This run uses the ASAP7 PDK with modified .lib files. The gates' delay, capacitance and power values were changed, so the results differ from those of the original ASAP7. The other PDK files (.lef, .gds, wire RC) are unchanged.

**config.mk**
```make
export PLATFORM = asap7
export DESIGN_NAME = param_asmd_counter
export DESIGN_NICKNAME = d
export VERILOG_FILES = /design/src/rtl/param_asmd_counter.sv
export SDC_FILE = /design/constraint.sdc
export NUM_CORES = 1
export LEC_CHECK = 0
export BUFFER_PORTS_ARGS = -buffer_cell BUFx2_ASAP7_75t_R
export CORE_AREA = 0.8 0.8 5.6 5.8
export CORNER = TC
export DETAILED_ROUTE_END_ITERATION = 10
export DIE_AREA = 0 0 6.4 6.6
export PLACE_DENSITY = 0.64
export SYNTH_ARGS = -nofsm -noshare
export SYNTH_HDL_FRONTEND = slang
export SYNTH_SLANG_ARGS = --single-unit
export TC_NLDM_LIB_FILES = /design/modified/asap7sc7p5t_AO_RVT_TT_nldm_211120.lib /design/modified/asap7sc7p5t_INVBUF_RVT_TT_nldm_220122.lib /design/modified/asap7sc7p5t_OA_RVT_TT_nldm_211120.lib /design/modified/asap7sc7p5t_SIMPLE_RVT_TT_nldm_211120.lib /design/modified/asap7sc7p5t_SEQ_RVT_TT_nldm_220123.lib
```
**constraint.sdc**
```tcl
# times in ps, capacitances in fF
create_clock -name clk -period 260 [get_ports clk]
set_clock_uncertainty 5 [all_clocks]
set_input_delay 39 -clock clk [delete_from_list [all_inputs] [get_ports clk]]
set_output_delay 39 -clock clk [all_outputs]
set_load 1 [all_outputs]
```
**src/rtl/param_asmd_counter.sv**
```systemverilog
// -----------------------------------------------------------------------------
// param_asmd_counter
//   Start-triggered up/down counter with a tracked-bit flag and a completion
//   flag. A run loads A from init_val and counts in the sampled direction. The
//   run ends after the cycle whose pre-update A has every STOP_MASK bit set, or
//   when abort is seen. A one-cycle DONE state then raises F.
//
// Parameters
//   WIDTH     : width of counter A (>= 2)
//   E_BIT     : index of the A bit copied into E (0..WIDTH-1)
//   STOP_MASK : bits that must all be 1 in pre-update A to end a run
//
// Ports
//   clk      in   clock, rising edge
//   rstb     in   asynchronous active-low reset
//   start    in   begin a run (honoured in IDLE only)
//   init_val in   start value of A, loaded on an accepted start
//   dir      in   0 = count up, 1 = count down, sampled on an accepted start
//   abort    in   terminate the current run (honoured in COUNT only)
//   A        out  counter value (registered)
//   E        out  tracked-bit flag (registered)
//   F        out  run-completed flag (registered)
//   busy     out  state is COUNT (decode of the state register)
//   done     out  state is DONE (decode of the state register)
//   state    out  state register: IDLE=00, COUNT=01, DONE=10
// -----------------------------------------------------------------------------
module param_asmd_counter #(
    parameter int unsigned      WIDTH     = 4,
    parameter int unsigned      E_BIT     = 2,
    parameter logic [WIDTH-1:0] STOP_MASK = WIDTH'(4'b1100)
) (
    input  logic             clk,
    input  logic             rstb,
    input  logic             start,
    input  logic [WIDTH-1:0] init_val,
    input  logic             dir,
    input  logic             abort,
    output logic [WIDTH-1:0] A,
    output logic             E,
    output logic             F,
    output logic             busy,
    output logic             done,
    output logic [1:0]       state
);

    // Reject illegal parameter combinations at elaboration.
    if (WIDTH < 2) begin : g_bad_width
        $error("param_asmd_counter: WIDTH must be >= 2");
    end
    if (E_BIT >= WIDTH) begin : g_bad_ebit
        $error("param_asmd_counter: E_BIT must be below WIDTH");
    end

    typedef enum logic [1:0] {
        S_IDLE  = 2'b00,
        S_COUNT = 2'b01,
        S_DONE  = 2'b10,
        S_ILL   = 2'b11
    } state_t;

    state_t           state_q;
    state_t           state_nxt;

    logic             dir_q;
    logic [WIDTH-1:0] a_nxt;
    logic             e_nxt;
    logic             f_nxt;
    logic             dir_nxt;

    // Stop condition is evaluated on the value A holds before this cycle's update.
    logic             stop_hit;
    assign stop_hit = ((A & STOP_MASK) == STOP_MASK);

    // State register.
    always_ff @(posedge clk or negedge rstb) begin
        if (!rstb) begin
            state_q <= S_IDLE;
        end else begin
            state_q <= state_nxt;
        end
    end

    // Next-state logic; abort outranks the stop check in COUNT.
    always_comb begin
        state_nxt = state_q;
        case (state_q)
            S_IDLE: begin
                if (start) begin
                    state_nxt = S_COUNT;
                end
            end
            S_COUNT: begin
                if (abort) begin
                    state_nxt = S_IDLE;
                end else if (stop_hit) begin
                    state_nxt = S_DONE;
                end
            end
            S_DONE: begin
                state_nxt = S_IDLE;
            end
            default: begin
                state_nxt = S_IDLE;
            end
        endcase
    end

    // Output/datapath next values and state decodes; unlisted fields hold.
    always_comb begin
        a_nxt   = A;
        e_nxt   = E;
        f_nxt   = F;
        dir_nxt = dir_q;
        busy    = (state_q == S_COUNT);
        done    = (state_q == S_DONE);
        state   = state_q;
        case (state_q)
            S_IDLE: begin
                if (start) begin
                    a_nxt   = init_val;
                    f_nxt   = 1'b0;
                    dir_nxt = dir;
                end
            end
            S_COUNT: begin
                if (!abort) begin
                    a_nxt = dir_q ? (A - WIDTH'(1)) : (A + WIDTH'(1));
                    e_nxt = A[E_BIT];
                end
            end
            S_DONE: begin
                f_nxt = 1'b1;
            end
            default: begin
                // Illegal encoding: recover to IDLE with no datapath action.
            end
        endcase
    end

    // Datapath registers.
    always_ff @(posedge clk or negedge rstb) begin
        if (!rstb) begin
            A     <= '0;
            E     <= 1'b0;
            F     <= 1'b0;
            dir_q <= 1'b0;
        end else begin
            A     <= a_nxt;
            E     <= e_nxt;
            F     <= f_nxt;
            dir_q <= dir_nxt;
        end
    end

endmodule
```
**asap7_excerpts/config.mk**
```make
# From asap7/config.mk (excerpt)
# A value set with ?= is a default, which the design's own settings replace.
export DONT_USE_CELLS          = *x1p*_ASAP7* *xp*_ASAP7*
export DONT_USE_CELLS          += SDF* ICG*
export PLACE_DENSITY ?= 0.60
export MIN_ROUTING_LAYER       ?= M2
export MIN_CLK_ROUTING_LAYER   ?= M4
export MAX_ROUTING_LAYER       ?= M7
```
**asap7_excerpts/tech.lef**
```lef
# From asap7/lef/asap7_tech_1x_201209.lef (excerpt)
LAYER M2
  TYPE ROUTING ;
  DIRECTION HORIZONTAL ;
  WIDTH 0.018 ;
  PITCH 0.045 0.036 ;
END M2
LAYER M3
  TYPE ROUTING ;
  DIRECTION VERTICAL ;
  PITCH 0.036 ;
  WIDTH 0.018 ;
END M3
LAYER M4
  TYPE ROUTING ;
  DIRECTION HORIZONTAL ;
  PITCH 0.048 ;
  WIDTH 0.024 ;
END M4
LAYER M5
  TYPE ROUTING ;
  DIRECTION VERTICAL ;
  PITCH 0.048 ;
  WIDTH 0.024 ;
END M5
LAYER M6
  TYPE ROUTING ;
  DIRECTION HORIZONTAL ;
  PITCH 0.064 ;
  WIDTH 0.032 ;
END M6
LAYER M7
  TYPE ROUTING ;
  DIRECTION VERTICAL ;
  PITCH 0.064 ;
  WIDTH 0.032 ;
  TYPE ROUTING ;
  DIRECTION VERTICAL ;
END M7
# From asap7/lef/asap7sc7p5t_28_R_1x_220121a.lef (excerpt)
SITE asap7sc7p5t
  CLASS CORE ;
  SIZE 0.054 BY 0.270 ;
END asap7sc7p5t
```
**asap7_excerpts/setRC.tcl**
```tcl
# From asap7/setRC.tcl (excerpt)
# Resistance in kohm and capacitance in fF, per um of wire. Final timing uses extracted values instead.
set_layer_rc -layer M2 -resistance 4.62311E-02 -capacitance 1.84542E-01
set_layer_rc -layer M3 -resistance 3.63251E-02 -capacitance 1.53955E-01
set_layer_rc -layer M4 -resistance 2.03083E-02 -capacitance 1.89434E-01
set_layer_rc -layer M5 -resistance 1.93005E-02 -capacitance 1.71593E-01
set_layer_rc -layer M6 -resistance 1.18619E-02 -capacitance 1.76146E-01
set_layer_rc -layer M7 -resistance 1.25311E-02 -capacitance 1.47030E-01
set_wire_rc -signal -resistance 3.23151E-02 -capacitance 1.73323E-01
set_wire_rc -clock -resistance 5.13971E-02 -capacitance 1.44549E-01
```
**asap7_excerpts/modified/cells.lib**
```liberty
/* modified .lib (not the original values) */
/* An excerpt, not the whole library; the values are the modified ones that the flow read. It holds,
   for a selection of cell families, the type with the most total area after synthesis of the first
   run. Some cells of the worst setup path after layout of the first run are included. Delay tables
   are given for some arcs of that path, cut to the rows and columns near its slews and loads. The
   other tables are samples, cut to their first index points. All files have the units and
   conditions of the first. Other cells, attributes and tables are omitted. */
/* /design/modified/asap7sc7p5t_AO_RVT_TT_nldm_211120.lib (modified) */
library (asap7sc7p5t_AO_RVT_TT_nldm_211120) {
  delay_model : table_lookup;
  capacitive_load_unit (1,ff);
  leakage_power_unit : "1pW";
  time_unit : "1ps";
  voltage_unit : "1V";
  input_threshold_pct_fall : 50;
  input_threshold_pct_rise : 50;
  nom_voltage : 0.7;
  output_threshold_pct_fall : 50;
  output_threshold_pct_rise : 50;
  slew_lower_threshold_pct_fall : 10;
  slew_lower_threshold_pct_rise : 10;
  slew_upper_threshold_pct_fall : 90;
  slew_upper_threshold_pct_rise : 90;
  lu_table_template (delay_template_7x7_x1) {
    variable_1 : input_net_transition;
    variable_2 : total_output_net_capacitance;
  }
  power_lut_template (power_template_7x7_x1) {
    variable_1 : input_transition_time;
    variable_2 : total_output_net_capacitance;
  }
  cell (AO21x1_ASAP7_75t_R) {
    area : 0.08748;
    leakage_power () {
      value : 71.5865;
    }
    pin (Y) {
      direction : output;
      function : "(A1 * A2) + (B)";
      timing () {
        related_pin : "A1";
        timing_sense : positive_unate;
        timing_type : combinational;
        cell_rise (delay_template_7x7_x1) {
          index_1 ("5, 10");
          index_2 ("0.72, 1.44");
          values ( \
            "14.4725, 17.3131", \
            "15.4342, 18.2734" \
          );
        }
      }
      internal_power () {
        related_pin : "B";
        when : "(!A1 * !A2)";
        rise_power (power_template_7x7_x1) {
          index_1 ("5, 10, 20");
          index_2 ("0.72, 1.44, 2.88");
          values ( \
            "0.0778254, 0.080947, 0.0835026", \
            "0.0746222, 0.0775675, 0.0802171", \
            "0.0714837, 0.073966, 0.0773095" \
          );
        }
      }
    }
    pin (A1) {
      direction : input;
      capacitance : 0.567145;
      rise_capacitance : 0.567145;
      fall_capacitance : 0.558429;
    }
    pin (A2) {
      direction : input;
      capacitance : 0.58142;
      rise_capacitance : 0.58142;
      fall_capacitance : 0.581002;
    }
    pin (B) {
      direction : input;
      capacitance : 0.582152;
      rise_capacitance : 0.5758;
      fall_capacitance : 0.582152;
    }
  }
}
/* /design/modified/asap7sc7p5t_INVBUF_RVT_TT_nldm_220122.lib (modified) */
library (asap7sc7p5t_INVBUF_RVT_TT_nldm_211120) {
  lu_table_template (delay_template_7x7_x1) {
    variable_1 : input_net_transition;
    variable_2 : total_output_net_capacitance;
  }
  power_lut_template (power_template_7x7_x1) {
    variable_1 : input_transition_time;
    variable_2 : total_output_net_capacitance;
  }
  cell (BUFx3_ASAP7_75t_R) {
    area : 0.08748;
    pin (Y) {
      direction : output;
      function : "A";
      timing () {
        related_pin : "A";
        timing_sense : positive_unate;
        timing_type : combinational;
        cell_fall (delay_template_7x7_x1) {
          index_1 ("5, 10, 20, 40, 80");
          index_2 ("1.44, 2.88, 5.76");
          values ( \
            "23.9609, 27.168, 32.5806", \
            "26.3994, 29.6156, 35.026", \
            "31.7124, 34.9004, 40.2808", \
            "40.6492, 44.0029, 49.5618", \
            "52.9949, 56.6029, 62.4861" \
          );
        }
      }
    }
    pin (A) {
      direction : input;
      capacitance : 0.780692;
      rise_capacitance : 0.780692;
      fall_capacitance : 0.780662;
    }
  }
  cell (BUFx6f_ASAP7_75t_R) {
    area : 0.1458;
    leakage_power () {
      value : 290.583;
    }
    pin (Y) {
      direction : output;
      function : "A";
    }
    pin (A) {
      direction : input;
      capacitance : 1.49156;
      rise_capacitance : 1.4901;
      fall_capacitance : 1.49156;
    }
  }
  cell (INVx1_ASAP7_75t_R) {
    area : 0.04374;
    leakage_power () {
      value : 48.0893;
    }
    pin (Y) {
      direction : output;
      function : "!A";
      timing () {
        related_pin : "A";
        timing_sense : negative_unate;
        timing_type : combinational;
        cell_rise (delay_template_7x7_x1) {
          index_1 ("5, 10");
          index_2 ("0.72, 1.44");
          values ( \
            "7.94322, 11.3174", \
            "10.0043, 13.3583" \
          );
        }
      }
      internal_power () {
        related_pin : "A";
        rise_power (power_template_7x7_x1) {
          index_1 ("5, 10");
          index_2 ("0.72, 1.44");
          values ( \
            "0.0899662, 0.0923202", \
            "0.0860154, 0.0882361" \
          );
        }
      }
    }
    pin (A) {
      direction : input;
      capacitance : 0.905095;
      rise_capacitance : 0.905095;
      fall_capacitance : 0.904685;
    }
  }
}
/* /design/modified/asap7sc7p5t_OA_RVT_TT_nldm_211120.lib (modified) */
library (asap7sc7p5t_OA_RVT_TT_nldm_211120) {
  lu_table_template (delay_template_7x7_x1) {
    variable_1 : input_net_transition;
    variable_2 : total_output_net_capacitance;
  }
  cell (OA21x2_ASAP7_75t_R) {
    area : 0.10206;
    leakage_power () {
      value : 149.37;
    }
    pin (Y) {
      direction : output;
      function : "(A1 * B) + (A2 * B)";
      timing () {
        related_pin : "A1";
        timing_sense : positive_unate;
        timing_type : combinational;
        cell_rise (delay_template_7x7_x1) {
          index_1 ("5, 10");
          index_2 ("1.44, 2.88");
          values ( \
            "20.4039, 23.9713", \
            "21.8751, 25.4401" \
          );
        }
      }
    }
    pin (A1) {
      direction : input;
      capacitance : 0.571325;
      rise_capacitance : 0.563559;
      fall_capacitance : 0.571325;
    }
    pin (A2) {
      direction : input;
      capacitance : 0.602438;
      rise_capacitance : 0.601442;
      fall_capacitance : 0.602438;
    }
    pin (B) {
      direction : input;
      capacitance : 0.589834;
      rise_capacitance : 0.589834;
      fall_capacitance : 0.582064;
    }
  }
}
/* /design/modified/asap7sc7p5t_SIMPLE_RVT_TT_nldm_211120.lib (modified) */
library (asap7sc7p5t_SIMPLE_RVT_TT_nldm_211120) {
  lu_table_template (delay_template_7x7_x1) {
    variable_1 : input_net_transition;
    variable_2 : total_output_net_capacitance;
  }
  cell (AND2x2_ASAP7_75t_R) {
    area : 0.08748;
    pin (Y) {
      direction : output;
      function : "(A * B)";
      timing () {
        related_pin : "A";
        timing_sense : positive_unate;
        timing_type : combinational;
        cell_fall (delay_template_7x7_x1) {
          index_1 ("10, 20, 40");
          index_2 ("1.44, 2.88");
          values ( \
            "25.8528, 29.6949", \
            "30.2493, 33.9525", \
            "38.1516, 41.9614" \
          );
        }
      }
    }
    pin (A) {
      direction : input;
      capacitance : 0.521992;
      rise_capacitance : 0.521992;
      fall_capacitance : 0.507711;
    }
    pin (B) {
      direction : input;
      capacitance : 0.568428;
      rise_capacitance : 0.568107;
      fall_capacitance : 0.568428;
    }
  }
  cell (AND4x1_ASAP7_75t_R) {
    area : 0.10206;
    leakage_power () {
      value : 47.9065;
    }
    pin (Y) {
      direction : output;
      function : "(A * B * C * D)";
    }
    pin (A) {
      direction : input;
      capacitance : 0.64219;
      rise_capacitance : 0.64094;
      fall_capacitance : 0.64219;
    }
    pin (B) {
      direction : input;
      capacitance : 0.596723;
      rise_capacitance : 0.596723;
      fall_capacitance : 0.584463;
    }
    pin (C) {
      direction : input;
      capacitance : 0.593248;
      rise_capacitance : 0.593248;
      fall_capacitance : 0.578977;
    }
    pin (D) {
      direction : input;
      capacitance : 0.613201;
      rise_capacitance : 0.613201;
      fall_capacitance : 0.599186;
    }
  }
  cell (FAx1_ASAP7_75t_R) {
    area : 0.20412;
    leakage_power () {
      value : 152.776;
    }
    pin (CON) {
      direction : output;
      function : "(!A * !B) + (!A * !CI) + (!B * !CI)";
      timing () {
        related_pin : "A";
        timing_sense : negative_unate;
        timing_type : combinational;
        cell_rise (delay_template_7x7_x1) {
          index_1 ("5, 10, 20");
          index_2 ("0.72, 1.44, 2.88");
          values ( \
            "18.6521, 24.1236, 35.0069", \
            "20.2058, 25.7295, 36.5994", \
            "22.9859, 28.5027, 39.4159" \
          );
        }
      }
    }
    pin (SN) {
      direction : output;
      function : "(A * B * !CI) + (A * !B * CI) + (!A * B * CI) + (!A * !B * !CI)";
    }
    pin (A) {
      direction : input;
      capacitance : 2.21062;
      rise_capacitance : 2.20618;
      fall_capacitance : 2.21062;
    }
    pin (B) {
      direction : input;
      capacitance : 2.41602;
      rise_capacitance : 2.41499;
      fall_capacitance : 2.41602;
    }
    pin (CI) {
      direction : input;
      capacitance : 1.8083;
      rise_capacitance : 1.80568;
      fall_capacitance : 1.8083;
    }
  }
  cell (NAND2x2_ASAP7_75t_R) {
    area : 0.1458;
    leakage_power () {
      value : 116.781;
    }
    pin (Y) {
      direction : output;
      function : "(!A) + (!B)";
      timing () {
        related_pin : "A";
        timing_sense : negative_unate;
        timing_type : combinational;
        cell_rise (delay_template_7x7_x1) {
          index_1 ("5, 10, 20");
          index_2 ("1.44, 2.88, 5.76");
          values ( \
            "10.9265, 14.1447, 20.2031", \
            "12.7216, 15.896, 22.1434", \
            "16.5849, 19.8114, 26.0081" \
          );
        }
      }
    }
    pin (A) {
      direction : input;
      capacitance : 2.40256;
      rise_capacitance : 2.40256;
      fall_capacitance : 2.30943;
    }
    pin (B) {
      direction : input;
      capacitance : 2.5494;
      rise_capacitance : 2.54767;
      fall_capacitance : 2.5494;
    }
  }
  cell (NOR2x1_ASAP7_75t_R) {
    area : 0.08748;
    leakage_power () {
      value : 54.1614;
    }
    pin (Y) {
      direction : output;
      function : "(!A * !B)";
      timing () {
        related_pin : "A";
        timing_sense : negative_unate;
        timing_type : combinational;
        cell_rise (delay_template_7x7_x1) {
          index_1 ("5, 10, 20");
          index_2 ("0.72, 1.44, 2.88");
          values ( \
            "12.3449, 16.0767, 23.4285", \
            "14.3448, 18.1061, 25.4961", \
            "17.5202, 21.7056, 29.1352" \
          );
        }
      }
    }
    pin (A) {
      direction : input;
      capacitance : 0.961306;
      rise_capacitance : 0.925193;
      fall_capacitance : 0.961306;
    }
    pin (B) {
      direction : input;
      capacitance : 0.976493;
      rise_capacitance : 0.976493;
      fall_capacitance : 0.974122;
    }
  }
  cell (OR3x1_ASAP7_75t_R) {
    area : 0.08748;
    leakage_power () {
      value : 72.1141;
    }
    pin (Y) {
      direction : output;
      function : "(A) + (B) + (C)";
      timing () {
        related_pin : "A";
        timing_sense : positive_unate;
        timing_type : combinational;
        cell_rise (delay_template_7x7_x1) {
          index_1 ("5, 10");
          index_2 ("0.72, 1.44");
          values ( \
            "12.9056, 15.874", \
            "14.531, 17.4939" \
          );
        }
      }
    }
    pin (A) {
      direction : input;
      capacitance : 0.567849;
      rise_capacitance : 0.567849;
      fall_capacitance : 0.565836;
    }
    pin (B) {
      direction : input;
      capacitance : 0.53094;
      rise_capacitance : 0.520073;
      fall_capacitance : 0.53094;
    }
    pin (C) {
      direction : input;
      capacitance : 0.531214;
      rise_capacitance : 0.519334;
      fall_capacitance : 0.531214;
    }
  }
  cell (TIEHIx1_ASAP7_75t_R) {
    area : 0.04374;
    leakage_power () {
      value : 0.868065;
    }
    pin (H) {
      direction : output;
      function : "1";
    }
  }
  cell (XOR2x2_ASAP7_75t_R) {
    area : 0.16038;
    leakage_power () {
      value : 241.688;
    }
    pin (Y) {
      direction : output;
      function : "(A * !B) + (!A * B)";
      timing () {
        related_pin : "A";
        timing_sense : positive_unate;
        timing_type : combinational;
        when : "!B";
        cell_rise (delay_template_7x7_x1) {
          index_1 ("5, 10, 20");
          index_2 ("1.44, 2.88");
          values ( \
            "20.1577, 23.5763", \
            "21.2133, 24.6296", \
            "23.1706, 26.571" \
          );
        }
      }
    }
    pin (A) {
      direction : input;
      capacitance : 1.12342;
      rise_capacitance : 1.02376;
      fall_capacitance : 1.12342;
    }
    pin (B) {
      direction : input;
      capacitance : 1.18588;
      rise_capacitance : 1.18588;
      fall_capacitance : 1.17649;
    }
  }
}
/* /design/modified/asap7sc7p5t_SEQ_RVT_TT_nldm_220123.lib (modified) */
library (asap7sc7p5t_SEQ_RVT_TT_nldm_220123) {
  lu_table_template (delay_template_7x7) {
    variable_1 : input_net_transition;
    variable_2 : total_output_net_capacitance;
  }
  power_lut_template (passive_power_template_7x1) {
    variable_1 : input_transition_time;
  }
  cell (DFFASRHQNx1_ASAP7_75t_R) {
    area : 0.37908;
    leakage_power () {
      value : 164.476;
    }
    pin (QN) {
      direction : output;
      function : "IQN";
      timing () {
        related_pin : "CLK";
        timing_sense : non_unate;
        timing_type : rising_edge;
        cell_fall (delay_template_7x7) {
          index_1 ("20, 40");
          index_2 ("5.76, 11.52, 23.04");
          values ( \
            "78.0213, 97.6967, 132.981", \
            "83.1826, 102.872, 138.129" \
          );
        }
      }
    }
    pin (CLK) {
      direction : input;
      capacitance : 0.583253;
      rise_capacitance : 0.583253;
      fall_capacitance : 0.580981;
      internal_power () {
        when : "(!D * !RESETN * !SETN * !QN)";
        rise_power (passive_power_template_7x1) {
          index_1 ("5, 10, 20");
          values ( \
            "0.141517, 0.139977, 0.137391" \
          );
        }
      }
    }
    pin (D) {
      direction : input;
      capacitance : 0.707716;
      rise_capacitance : 0.707716;
      fall_capacitance : 0.704031;
    }
    pin (RESETN) {
      direction : input;
      capacitance : 0.932135;
      rise_capacitance : 0.932135;
      fall_capacitance : 0.929028;
    }
    pin (SETN) {
      direction : input;
      capacitance : 1.36011;
      rise_capacitance : 1.35732;
      fall_capacitance : 1.36011;
    }
    ff (IQN,IQNN) {
      clear : "!SETN";
      clocked_on : "CLK";
      next_state : "!D";
      preset : "!RESETN";
    }
  }
}
```
(results with the modified .lib)
# --- Use of the excerpt's cells after synthesis of the first run ---
synth_cell_usage:
  columns: ["lib_cell", "count", "area_um2"]
  rows:
  - ["DFFASRHQNx1", 9, 3.412]
  - ["INVx1", 12, 0.525]
  - ["AO21x1", 5, 0.437]
  - ["OA21x2", 4, 0.408]
  - ["OR3x1", 4, 0.350]
  - ["AND4x1", 3, 0.306]
  - ["NOR2x1", 3, 0.262]
  - ["FAx1", 1, 0.204]
  - ["AND2x2", 2, 0.175]
  - ["XOR2x2", 1, 0.160]
  - ["BUFx6f", 1, 0.146]
  - ["NAND2x2", 1, 0.146]
  - ["TIEHIx1", 1, 0.044]
  - ["types not in the excerpt (11)", 16, 1.720]
  - ["all cells", 63, 8.296]

# --- Slew, load and delay along the final worst setup path of the first run ---
# With extracted wires. A load is pins plus wire; the timer also models wire resistance, so a delay can differ from the table's value at that load.
layout_launch:
  path_kind: "register to output"
  launch_clk_at_ps: 63.9
layout_arcs:
  columns: ["lib_cell", "arc", "edges", "input_wire_delay_ps", "input_transition_ps", "fanout", "output_load_fF", "arc_delay_ps", "out_arrival_ps"]
  rows:
  - ["DFFASRHQNx1", "CLK -> QN", "rise -> fall", 0.0, 35.3, 4, 6.90, 85.6, 149.5]
  - ["BUFx3", "A -> Y", "fall -> fall", 0.3, 59.9, 3, 2.22, 48.6, 198.5]
  - ["AND2x2", "A -> Y", "fall -> fall", 0.2, 16.9, 1, 0.81, 27.2, 225.9]
  - ["BUFx3", "A -> Y", "fall -> fall", 0.1, 9.5, 1, 1.15, 25.5, 251.5]
layout_capture:
  arrival_time_ps: 251.6
  required_ps: 216.0
  path_slack_ps: -35.6

(results with the modified .lib)
==> results of run 1 <==
-- area by class of cell --
type,count,area (um2)
Clock inverter,1,0.0583
Multi-Input combinational cell,37,4.05
Inverter,15,0.758
Fill cell,121,10.4
Tap cell,36,1.05
Tie cell,9,0.394
Sequential cell,9,3.41
Timing Repair Buffer,33,2.76
Clock buffer,3,0.219
-- metal layers --
metal | vias up | GRT usage | share of wire
M7 | - | 0 | 0
M6 | 0 | 0 | 0
M3 | 42 | 0.105 | 0.49
M4 | 14 | 0.0188 | 0.074
M5 | 0 | 0.0296 | 0.051
M2 | 378 | 0.121 | 0.38
M1 | 288 | - | -
-- metrics by stage --
stage	TNS [ps]	cell area [um2]	setup WS [ps]
6_report	-73.6	12.7	-35.6
5_1_grt	-120	12.7	-45.4
4_1_cts	-71.4	12.0	-37.6
3_5_place_dp	0	11.0	12.1
3_3_place_gp	0	11.0	12.1
2_1_floorplan	0	8.65	15.3
-- registers in the layout, summed over array words and instances (netlist names) --
name,cells
A,4
E,1
F,1
dir_q,1
state,2
-- cells in the mapped netlist --
| cell type | number | area share |
|---|---|---|
| AND2x2 | 2 | 0.021 |
| INVx3 | 1 | 0.0088 |
| AO21x1 | 5 | 0.053 |
| INVx2 | 1 | 0.0070 |
| OAI21x1 | 3 | 0.042 |
| NAND2x2 | 1 | 0.018 |
| TIEHIx1 | 1 | 0.0053 |
| AND3x1 | 1 | 0.011 |
| OA21x2 | 4 | 0.049 |
| BUFx6f | 1 | 0.018 |
| XOR2x2 | 1 | 0.019 |
| OR2x2 | 1 | 0.011 |
| OR4x2 | 3 | 0.042 |
| DFFASRHQNx1 | 9 | 0.41 |
| AO32x1 | 1 | 0.014 |
| NOR2x1 | 3 | 0.032 |
| FAx1 | 1 | 0.025 |
| INVx1 | 12 | 0.063 |
| AND4x2 | 2 | 0.028 |
| OAI22x1 | 1 | 0.018 |
| AND4x1 | 3 | 0.037 |
| OR3x1 | 4 | 0.042 |
| INVx5 | 1 | 0.012 |
| OA211x2 | 1 | 0.014 |
-- what timing repair did --
| action | 4_1_cts | 5_1_grt |
|---|---|---|
| setup buffers | 5 | 7 |
| hold buffers | 2 | 0 |
| pin swaps | 0 | 6 |
| hold endpoints to repair | 10 | 0 |
| endpoints found under the setup margin | 5 | 9 |
| gates resized for setup | 3 | 5 |
-- worst max-delay path by stage --
stage	from	cells past startpoint	end	slack, ps
after floorplan	state[0]$_DFFE_PN0P_	4	A[3]$_DFFE_PN0P_	15
after CTS	state[0]$_DFFE_PN0P_	3	done	-38
after global routing	state[0]$_DFFE_PN0P_	3	done	-45
final	state[0]$_DFFE_PN0P_	3	done	-36
after global placement	state[0]$_DFFE_PN0P_	4	A[3]$_DFFE_PN0P_	12
after detailed placement	state[0]$_DFFE_PN0P_	4	A[3]$_DFFE_PN0P_	12
-- power by group through the flow --
stage	registers [W]	clock network [W]	logic, W
3_3_place_gp	0.0000661	0	0.000142
4_1_cts	0.0000617	0.0000288	0.000158
3_5_place_dp	0.0000662	0	0.000142
5_1_grt	0.0000632	0.0000310	0.000188
6_report	0.0000610	0.0000285	0.000178
2_1_floorplan	0.0000623	0	0.000112
-- logic make-up after synthesis --
kind of cell	Yosys count	synth area share
AOI/OAI and AO/OA	15	0.190
buffers and inverters	16	0.109
and+or+nand+nor	20	0.241
other	1	0.00527
DFF	9	0.411
xor gates and xnor gates	1	0.0193
adders and majority gates	1	0.0246
==> results by group, run 1 <==
Status
  – Status: complete, but fails checks
  – Failing checks: negative setup slack

Power and ir drop
  – Flop pwr share: 0.228
  – PwrDens: 21100 nW/um2
  – Power, Total: 0.000268 W
  – LEAKAGE: 6.47 nW
  – Max VDD drop: 0.00636 V
  – Power share of the clock group: 0.106
  – Net Sw Frac: 0.504
  – Switch Pwr: 0.000135 W
  – Comb pwr share: 0.665
  – Internal: 0.000133 W

Synthesis
  – Mapped cell area: 8.30 um2
  – Seq/Total Area, Yosys: 0.411
  – Avg Cell Area, Syn: 0.132 um2
  – Seq cells post-synth: 9
  – Post-synth cell types: 24
  – Synthesis Warnings: 1
  – Mapped Cells: 63

Placement
  – Detailed Place HPWL: 133 um
  – Gp weighted congestion: 0.467
  – PortBufs: 18
  – Inst Count DP: 126

Finish
  – Final core occ: 0.550
  – Commonest non-fill, non-tap cell in the layout: BUFx2
  – Nets: 118
  – Finished Layout Cells: 143
  – Number of diodes: 0
  – Most frequent cells in the layout: BUFx2 (20), BUFx3 (14), INVx1 (12)
  – Area Overhead vs Synth: 53.1%
  – Share of layout cells above drive strength 1: 0.523

Setup path
  – Data arrival, critical path: 252 ps
  – Crit path max-delay family: flip-flops
  – Worst path most repeated cell: BUFx3
  – CP startpoint kind: flop
  – R2R cell count: 5
  – Worst setup EP type: output pin
  – Req. time, crit path: 216 ps
  – Critical path peak fanout: 4
  – CP Buf/Inv Count: 2
  – Reg2reg setup slack: -0.3 ps
  – Critical path's slowest cell: DFFASRHQNx1
  – Crit-path cells: BUFx3 -> AND2x2 -> BUFx3
  – R2r endpoint: A[2]$_DFFE_PN0P_
  – CP Class: flop to output pin
  – RR Startpoint: state[0]$_DFFE_PN0P_
  – Crit path largest cell delay: 86 ps

Worst hold path
  – Hold/Removal Path Class: primary input to asynchronous set/reset pin

Clocking
  – CTS tree: done
  – Worst-path clk slew: 35 ps
  – Root buf cell: BUFx2
  – CTS Buf Count: 3
  – Deepest clock path buffer count: 2
  – Worst skew pair latency: 64 ps
  – H-tree levels: 1
  – Clock sink count: 9

Floorplan
  – Core area: 23.1 um2
  – IO Pins: 19
  – Die height: 6.60 um
  – Initial cell density of the core: 0.359
  – Chip Width: 6.40 um
  – Die Area: 42.2 um2
  – Row Count: 18

STA
  – Setup violators final: 4
  – Tmin final: 296 ps
  – Final WS setup: -35.6 ps
  – Min Hold Slack: 4.51 ps
  – Max Fclk: 3380 MHz
  – Slew margin rel.: 0.771
  – Fin. Hold Viols: 0
  – Final worst path period share: 1.14
  – Worst Max-Slew Pin Slew: 73.2 ps
  – Max Slew Vio Count: 0
  – RSZ-0062 raised after global routing: yes

Route
  – Via count: 722
  – WL M3: 87 um
  – M4 WL: 13 um
  – DRT Pass-1 Iters: 2
  – Residual DRC: 0
  – DRT iter0 DRCs: 3
  – WL/cell: 1.23 um
  – Vias per cell: 5.05
  – M2 WL: 66 um
  – Final ANT Viol Nets: 0
  – Final wirelength: 176 um

GRT
  – First-pass GRT wire length: 294 um
  – Vias in the first global route: 685
  – Total congestion overflow: 0
  – Total GRT Usage: 0.0558
  – Largest net degree at the start of global routing: 10

Run
  – Max-Cap Viols: 0
Power figures use the tool's default switching activity.
==> run 2: changes to the inputs <==
Settings changed: BUFFER_PORTS_ARGS -buffer_cell BUFx2_ASAP7_75t_R to unset, DONT_BUFFER_PORTS set to 1, PLACE_DENSITY 0.64 to 0.56.
(results with the modified .lib)
==> results by group, run 2 (synthesis gave the netlist of run 1 again) <==
Run
  – Max-Cap Viols: 0 (unchanged)

Clocking
  – H-tree levels: 1 (unchanged)
  – Clock sink count: 9 (unchanged)
  – Worst skew pair latency: 62 ps (was 64 ps)
  – CTS Buf Count: 3 (unchanged)
  – Worst-path clk slew: 32 ps (was 35 ps)
  – CTS tree: done (unchanged)
  – Root buf cell: BUFx2 (unchanged)
  – Deepest clock path buffer count: 2 (unchanged)

STA
  – Slew margin rel.: 0.741 (was 0.771)
  – Tmin final: 264 ps (was 296 ps)
  – Setup violators final: 1 (was 4)
  – Min Hold Slack: 6.30 ps (was 4.51 ps)
  – RSZ-0062 raised after global routing: yes (unchanged)
  – Fin. Hold Viols: 0 (unchanged)
  – Final worst path period share: 1.02 (was 1.14)
  – Max Fclk: 3790 MHz (was 3380 MHz)
  – Final WS setup: -4.06 ps (was -35.6 ps)
  – Worst Max-Slew Pin Slew: 83.0 ps (was 73.2 ps)
  – TNS Setup: -4.06 ps (was -73.6 ps)
  – Max Slew Vio Count: 0 (unchanged)

Finish
  – Number of diodes: 0 (unchanged)
  – Finished Layout Cells: 122 (was 143)
  – Top reg by flops: A (unchanged)
  – Area Overhead vs Synth: 29.9% (was 53.1%)
  – Number of flip-flops under the largest register name: 4 (unchanged)
  – Nets: 97 (was 118)
  – Share of layout cells above drive strength 1: 0.395 (was 0.523)
  – Fillers: 128 (was 121)
  – Most frequent cells in the layout: INVx1 (12), BUFx2 (12), DFFASRHQNx1 (9), TIEHIx1 (9), AO21x1 (5) (was BUFx2 (20), BUFx3 (14), INVx1 (12))

Placement
  – PortBufs: 0 (was 18)
  – Dpl ws: 11.7 ps (was 12.1 ps)
  – Gp weighted congestion: 0.461 (was 0.467)
  – Detailed Place HPWL: 130 um (was 133 um)
  – Inst Count DP: 108 (was 126)

Worst hold path
  – Hold/Removal Path Class: primary input to flop (was primary input to asynchronous set/reset pin)
  – Hold Crit Depth: 2
  – Hold Path Origin: init_val[0]
  – Hold path endpoint: A[0]$_DFFE_PN0P_

GRT
  – Total GRT Usage: 0.0547 (was 0.0558)
  – Vias in the first global route: 617 (was 685)
  – First-pass GRT wire length: 281 um (was 294 um)
  – Total congestion overflow: 0 (unchanged)
  – Largest net degree at the start of global routing: 10 (unchanged)

Setup path
  – RR Startpoint: state[0]$_DFFE_PN0P_ (unchanged)
  – Worst setup EP type: output pin (unchanged)
  – Data arrival, critical path: 220 ps (was 252 ps)
  – Reg2reg setup slack: 5 ps (was -0.3 ps)
  – CP startpoint kind: flop (unchanged)
  – R2r endpoint: state[1]$_DFFE_PN0P_ (was A[2]$_DFFE_PN0P_)
  – Critical path peak fanout: 7 (was 4)
  – R2R cell count: 5 (unchanged)
  – Req. time, crit path: 216 ps (about the same)
  – CP Class: flop to output pin (unchanged)

Route
  – Vias per cell: 5.29 (was 5.05)
  – DRT Pass-1 Iters: 2 (unchanged)
  – Residual DRC: 0 (unchanged)
  – DRT iter0 DRCs: 10 (was 3)
  – Via count: 645 (was 722)
  – WL/cell: 1.38 um (was 1.23 um)
  – Final wirelength: 168 um (was 176 um)
  – Final ANT Viol Nets: 0 (unchanged)

Floorplan
  – IO Pins: 19 (unchanged)
  – Die Area: 42.2 um2 (unchanged)
  – Die height: 6.60 um (unchanged)
  – Chip Width: 6.40 um (unchanged)
  – Initial cell density of the core: 0.359 (unchanged)
  – Core area: 23.1 um2 (unchanged)
  – Row Count: 18 (unchanged)

Status
  – Failing checks: negative setup slack (unchanged)
  – Status: complete, but fails checks (unchanged)

Power and ir drop
  – Power, Total: 0.000223 W (was 0.000268 W)
  – LEAKAGE: 4.69 nW (was 6.47 nW)
  – PwrDens: 20700 nW/um2 (was 21100 nW/um2)
  – Max VDD drop: 0.00624 V (was 0.00636 V)
## run 2: changes by cell type in the layout (fill, tap and decap cells not counted), sizes merged
| cell | previous run | this run |
|---|---|---|
| BUF | 36 | 16 |
| INV | 16 | 15 |
## run 2: worst max path at each step
stage | start | end | slack, ps | depth (start not counted)
finish | state[0]$_DFFE_PN0P_ | busy | -4 | 3
global route | state[0]$_DFFE_PN0P_ | busy | -15 | 3
CTS | state[0]$_DFFE_PN0P_ | busy | -4 | 3
detailed placement | state[0]$_DFFE_PN0P_ | A[3]$_DFFE_PN0P_ | 12 | 4
global placement | state[0]$_DFFE_PN0P_ | A[3]$_DFFE_PN0P_ | 16 | 4
floorplan | state[0]$_DFFE_PN0P_ | A[3]$_DFFE_PN0P_ | 15 | 4
## run 2: layout make-up
| class | count | area (um2) | area share |
|---|---|---|---|
| multi-input cells | 37 | 3.94 | 0.365 |
| flip-flops and latches | 9 | 3.41 | 0.317 |
| clock buffers | 4 | 0.292 | 0.0271 |
| well taps | 36 | 1.05 | 0.0974 |
| inverters | 15 | 0.758 | 0.0704 |
| repair buffers | 12 | 0.933 | 0.0866 |
| tie cells | 9 | 0.394 | 0.0365 |
## run 2: critical path: stages (launching register included)
cell	delay [ps]
DFFASRHQNx1	91
INVx5	25
NAND2x2	23
INVx3	17
## run 2: what timing repair did
action                                 4_1_cts  5_1_grt
endpoints found under the hold margin       15        0
pin swaps                                    1        0
resized for setup                            0        0
setup buffers                                2        0
setup endpoints to repair                    2        2
hold buffers                                 8        0
## run 2: through the flow
stage	util	instance area, um2
final	0.467	10.8
after global routing	0.467	10.8
after floorplan	-	8.65
after CTS	0.467	10.8
after global placement	0.421	9.72
after detailed placement	0.421	9.72
## run 2: power breakdown
group | leakage, nW | total (W) | switching, W | internal (W)
Clock | 0.194 | 0.0000282 | 0.0000177 | 0.0000105
Sequential | 0.881 | 0.0000637 | 0.0000291 | 0.0000346
Combinational | 3.62 | 0.000131 | 0.0000706 | 0.0000607
Total | 4.69 | 0.000223 | 0.000117 | 0.000106
## run 2: metal layers
layer / up-vias / routed length, um / global-route usage
M4: 20 / 18 / 0.0277
M1: 246 / - / -
M7: - / 0 / 0
M6: 0 / 0 / 0
M2: 336 / 55 / 0.0988
M3: 43 / 81 / 0.109
M5: 0 / 13 / 0.0349
==> run 3: changes to the inputs <==
Settings changed: SETUP_SLACK_MARGIN set to 30.0.
(results with the modified .lib)
==> results by group, run 3 (synthesis gave the netlist of run 1 again) <==
Status
  – Status: complete, but fails checks (unchanged)
  – Failing checks: negative setup slack (unchanged)

Route
  – M4 WL: 19 um (was 18 um)
  – M2 WL: 62 um (was 55 um)
  – WL/cell: 1.44 um (was 1.38 um)
  – Via count: 689 (was 645)
  – DRT Pass-1 Iters: 2 (unchanged)
  – Final wirelength: 184 um (was 168 um)
  – Final ANT Viol Nets: 0 (unchanged)
  – Residual DRC: 0 (unchanged)
  – WL M3: 88 um (was 81 um)
  – Vias per cell: 5.38 (was 5.29)
  – DRT iter0 DRCs: 21 (was 10)

Finish
  – Post-layout instance area: 11.4 um2 (was 10.8 um2)
  – Seq. cell area: 3.41 um2 (unchanged)
  – Most frequent cells in the layout: INVx1 (12), BUFx2 (12), BUFx3 (10) (was INVx1 (12), BUFx2 (12), DFFASRHQNx1 (9), TIEHIx1 (9), AO21x1 (5))
  – Top reg by flops: A (unchanged)
  – Fillers: 130 (was 128)
  – Finished Layout Cells: 128 (was 122)
  – Share of layout cells above drive strength 1: 0.446 (was 0.395)
  – Area Overhead vs Synth: 37.6% (was 29.9%)
  – Nets: 103 (was 97)
  – Number of flip-flops under the largest register name: 4 (unchanged)
  – Number of diodes: 0 (unchanged)
  – Multi-input logic area: 4.05 um2 (was 3.94 um2)

Clocking
  – CTS Buf Count: 3 (unchanged)
  – CTS resizes: 0 (unchanged)
  – H-tree levels: 1 (unchanged)
  – Root buf cell: BUFx2 (unchanged)
  – Clock sink count: 9 (unchanged)
  – Worst skew pair latency: 62 ps (about the same)
  – Worst-path clk slew: 32 ps (about the same)
  – Deepest clock path buffer count: 2 (unchanged)
  – CTS tree: done (unchanged)

Placement
  – Inst Count DP: 109 (was 108)
  – Placed cell area: 9.93 um2 (was 9.72 um2)
  – Dpl ws: 14.8 ps (was 11.7 ps)
  – Gp weighted congestion: 0.460 (was 0.461)
  – Detailed Place HPWL: 136 um (was 130 um)
  – PortBufs: 0 (unchanged)

Power and ir drop
  – Max VDD drop: 0.00661 V (was 0.00624 V)
  – LEAKAGE: 5.30 nW (was 4.69 nW)
  – PwrDens: 21000 nW/um2 (was 20700 nW/um2)

Floorplan
  – IO Pins: 19 (unchanged)
  – Row Count: 18 (unchanged)
  – Core area: 23.1 um2 (unchanged)
  – Die Area: 42.2 um2 (unchanged)
  – Chip Width: 6.40 um (unchanged)
  – Initial cell density of the core: 0.359 (unchanged)
  – Die height: 6.60 um (unchanged)

STA
  – Final WS setup: -1.02 ps (was -4.06 ps)
  – Max Fclk: 3830 MHz (was 3790 MHz)
  – RSZ-0062 raised after global routing: yes (unchanged)
  – Final worst path period share: 1.00 (was 1.02)
  – Slew margin rel.: 0.760 (was 0.741)
  – Worst Max-Slew Pin Slew: 76.7 ps (was 83.0 ps)
  – TNS Setup: -1.02 ps (was -4.06 ps)
  – Fin. Hold Viols: 0 (unchanged)
  – Tmin final: 261 ps (was 264 ps)
  – Setup violators final: 1 (unchanged)
  – Max Slew Vio Count: 0 (unchanged)

Setup path
  – Worst setup EP type: flop (was output pin)
  – CP Class: flop to flop (was flop to output pin)
  – CP startpoint kind: flop (unchanged)
  – Crit path largest cell delay: 88 ps (was 91 ps)
  – CP Buf/Inv Count: 1 (was 2)
  – Critical path peak fanout: 6 (was 7)
  – Req. time, crit path: 301 ps (was 216 ps)
  – Crit path max-delay family: flip-flops (unchanged)
  – Crit-path cells: BUFx3 -> AND2x4 -> OAI21x1 -> OR3x1 -> OA211x2 (was INVx5 -> NAND2x2 -> INVx3)
  – Critical path's slowest cell: DFFASRHQNx1 (unchanged)
  – Data arrival, critical path: 302 ps (was 220 ps)

GRT
  – Vias in the first global route: 694 (was 617)
  – Total GRT Usage: 0.0600 (was 0.0547)
  – Total congestion overflow: 0 (unchanged)
  – Largest net degree at the start of global routing: 10 (unchanged)
  – First-pass GRT wire length: 306 um (was 281 um)

Worst hold path
  – Hold/Removal Path Class: primary input to flop (unchanged)

Run
  – Max-Cap Viols: 0 (unchanged)
## run 3: what timing repair did
action / CTS / global route
hold buffers: 8 / 0
setup endpoints to repair: 12 / 15
endpoints found under the hold margin: 14 / 0
pin swaps: 6 / 3
setup buffers: 7 / 0
## run 3: area by class of cell
cell class,instances,share of cell area
Tie cell,9,0.0345
Clock buffer,4,0.0255
Multi-Input combinational cell,37,0.355
Tap cell,36,0.0920
Timing Repair Buffer,18,0.128
Sequential cell,9,0.299
Inverter,15,0.0664
## run 3: worst reg2reg max path: stages, from the launching register on
cell         delay [ps]
DFFASRHQNx1          88
BUFx3                53
AND2x4               29
OAI21x1              23
OR3x1                21
OA211x2              25
## run 3: final timing paths
check / cells past startpoint / slack (ps) / startpoint / to
hold / removal: 3 / 3 / abort / state[1]$_DFFE_PN0P_
min in group asynchronous: 2 / 6 / rstb / E$_DFFE_PN0P_
setup / recovery: 5 / -1 / state[0]$_DFFE_PN0P_ / A[0]$_DFFE_PN0P_
setup reg to reg: 5 / -1 / state[0]$_DFFE_PN0P_ / A[0]$_DFFE_PN0P_
hold reg to reg: 1 / 49 / F$_DFFE_PN0P_ / F$_DFFE_PN0P_
max in group asynchronous: 2 / 220 / rstb / A[2]$_DFFE_PN0P_
## run 3: per-stage QoR
| step | hold WS, ps | power, W | util |
|---|---|---|---|
| final | 3.29 | 0.000239 | 0.494 |
| after global placement | 15.0 | 0.000195 | 0.430 |
| after detailed placement | 15.0 | 0.000196 | 0.430 |
| after floorplan | 14.7 | 0.000175 | - |
| after CTS | 2.39 | 0.000240 | 0.494 |
| after global routing | 2.58 | 0.000252 | 0.494 |
## run 3: power by group
part           total (W)  switching, W  internal (W)
Sequential     0.0000629     0.0000284     0.0000346
Clock          0.0000282     0.0000177     0.0000105
Combinational   0.000148     0.0000784     0.0000697
## run 3: routing by layer
metal	up-vias	track usage	part of all wire
M3	42	0.121	0.48
M7	-	0	0
M4	14	0.0247	0.10
M1	258	-	-
M6	0	0	0
M5	0	0.0370	0.071
M2	375	0.112	0.34
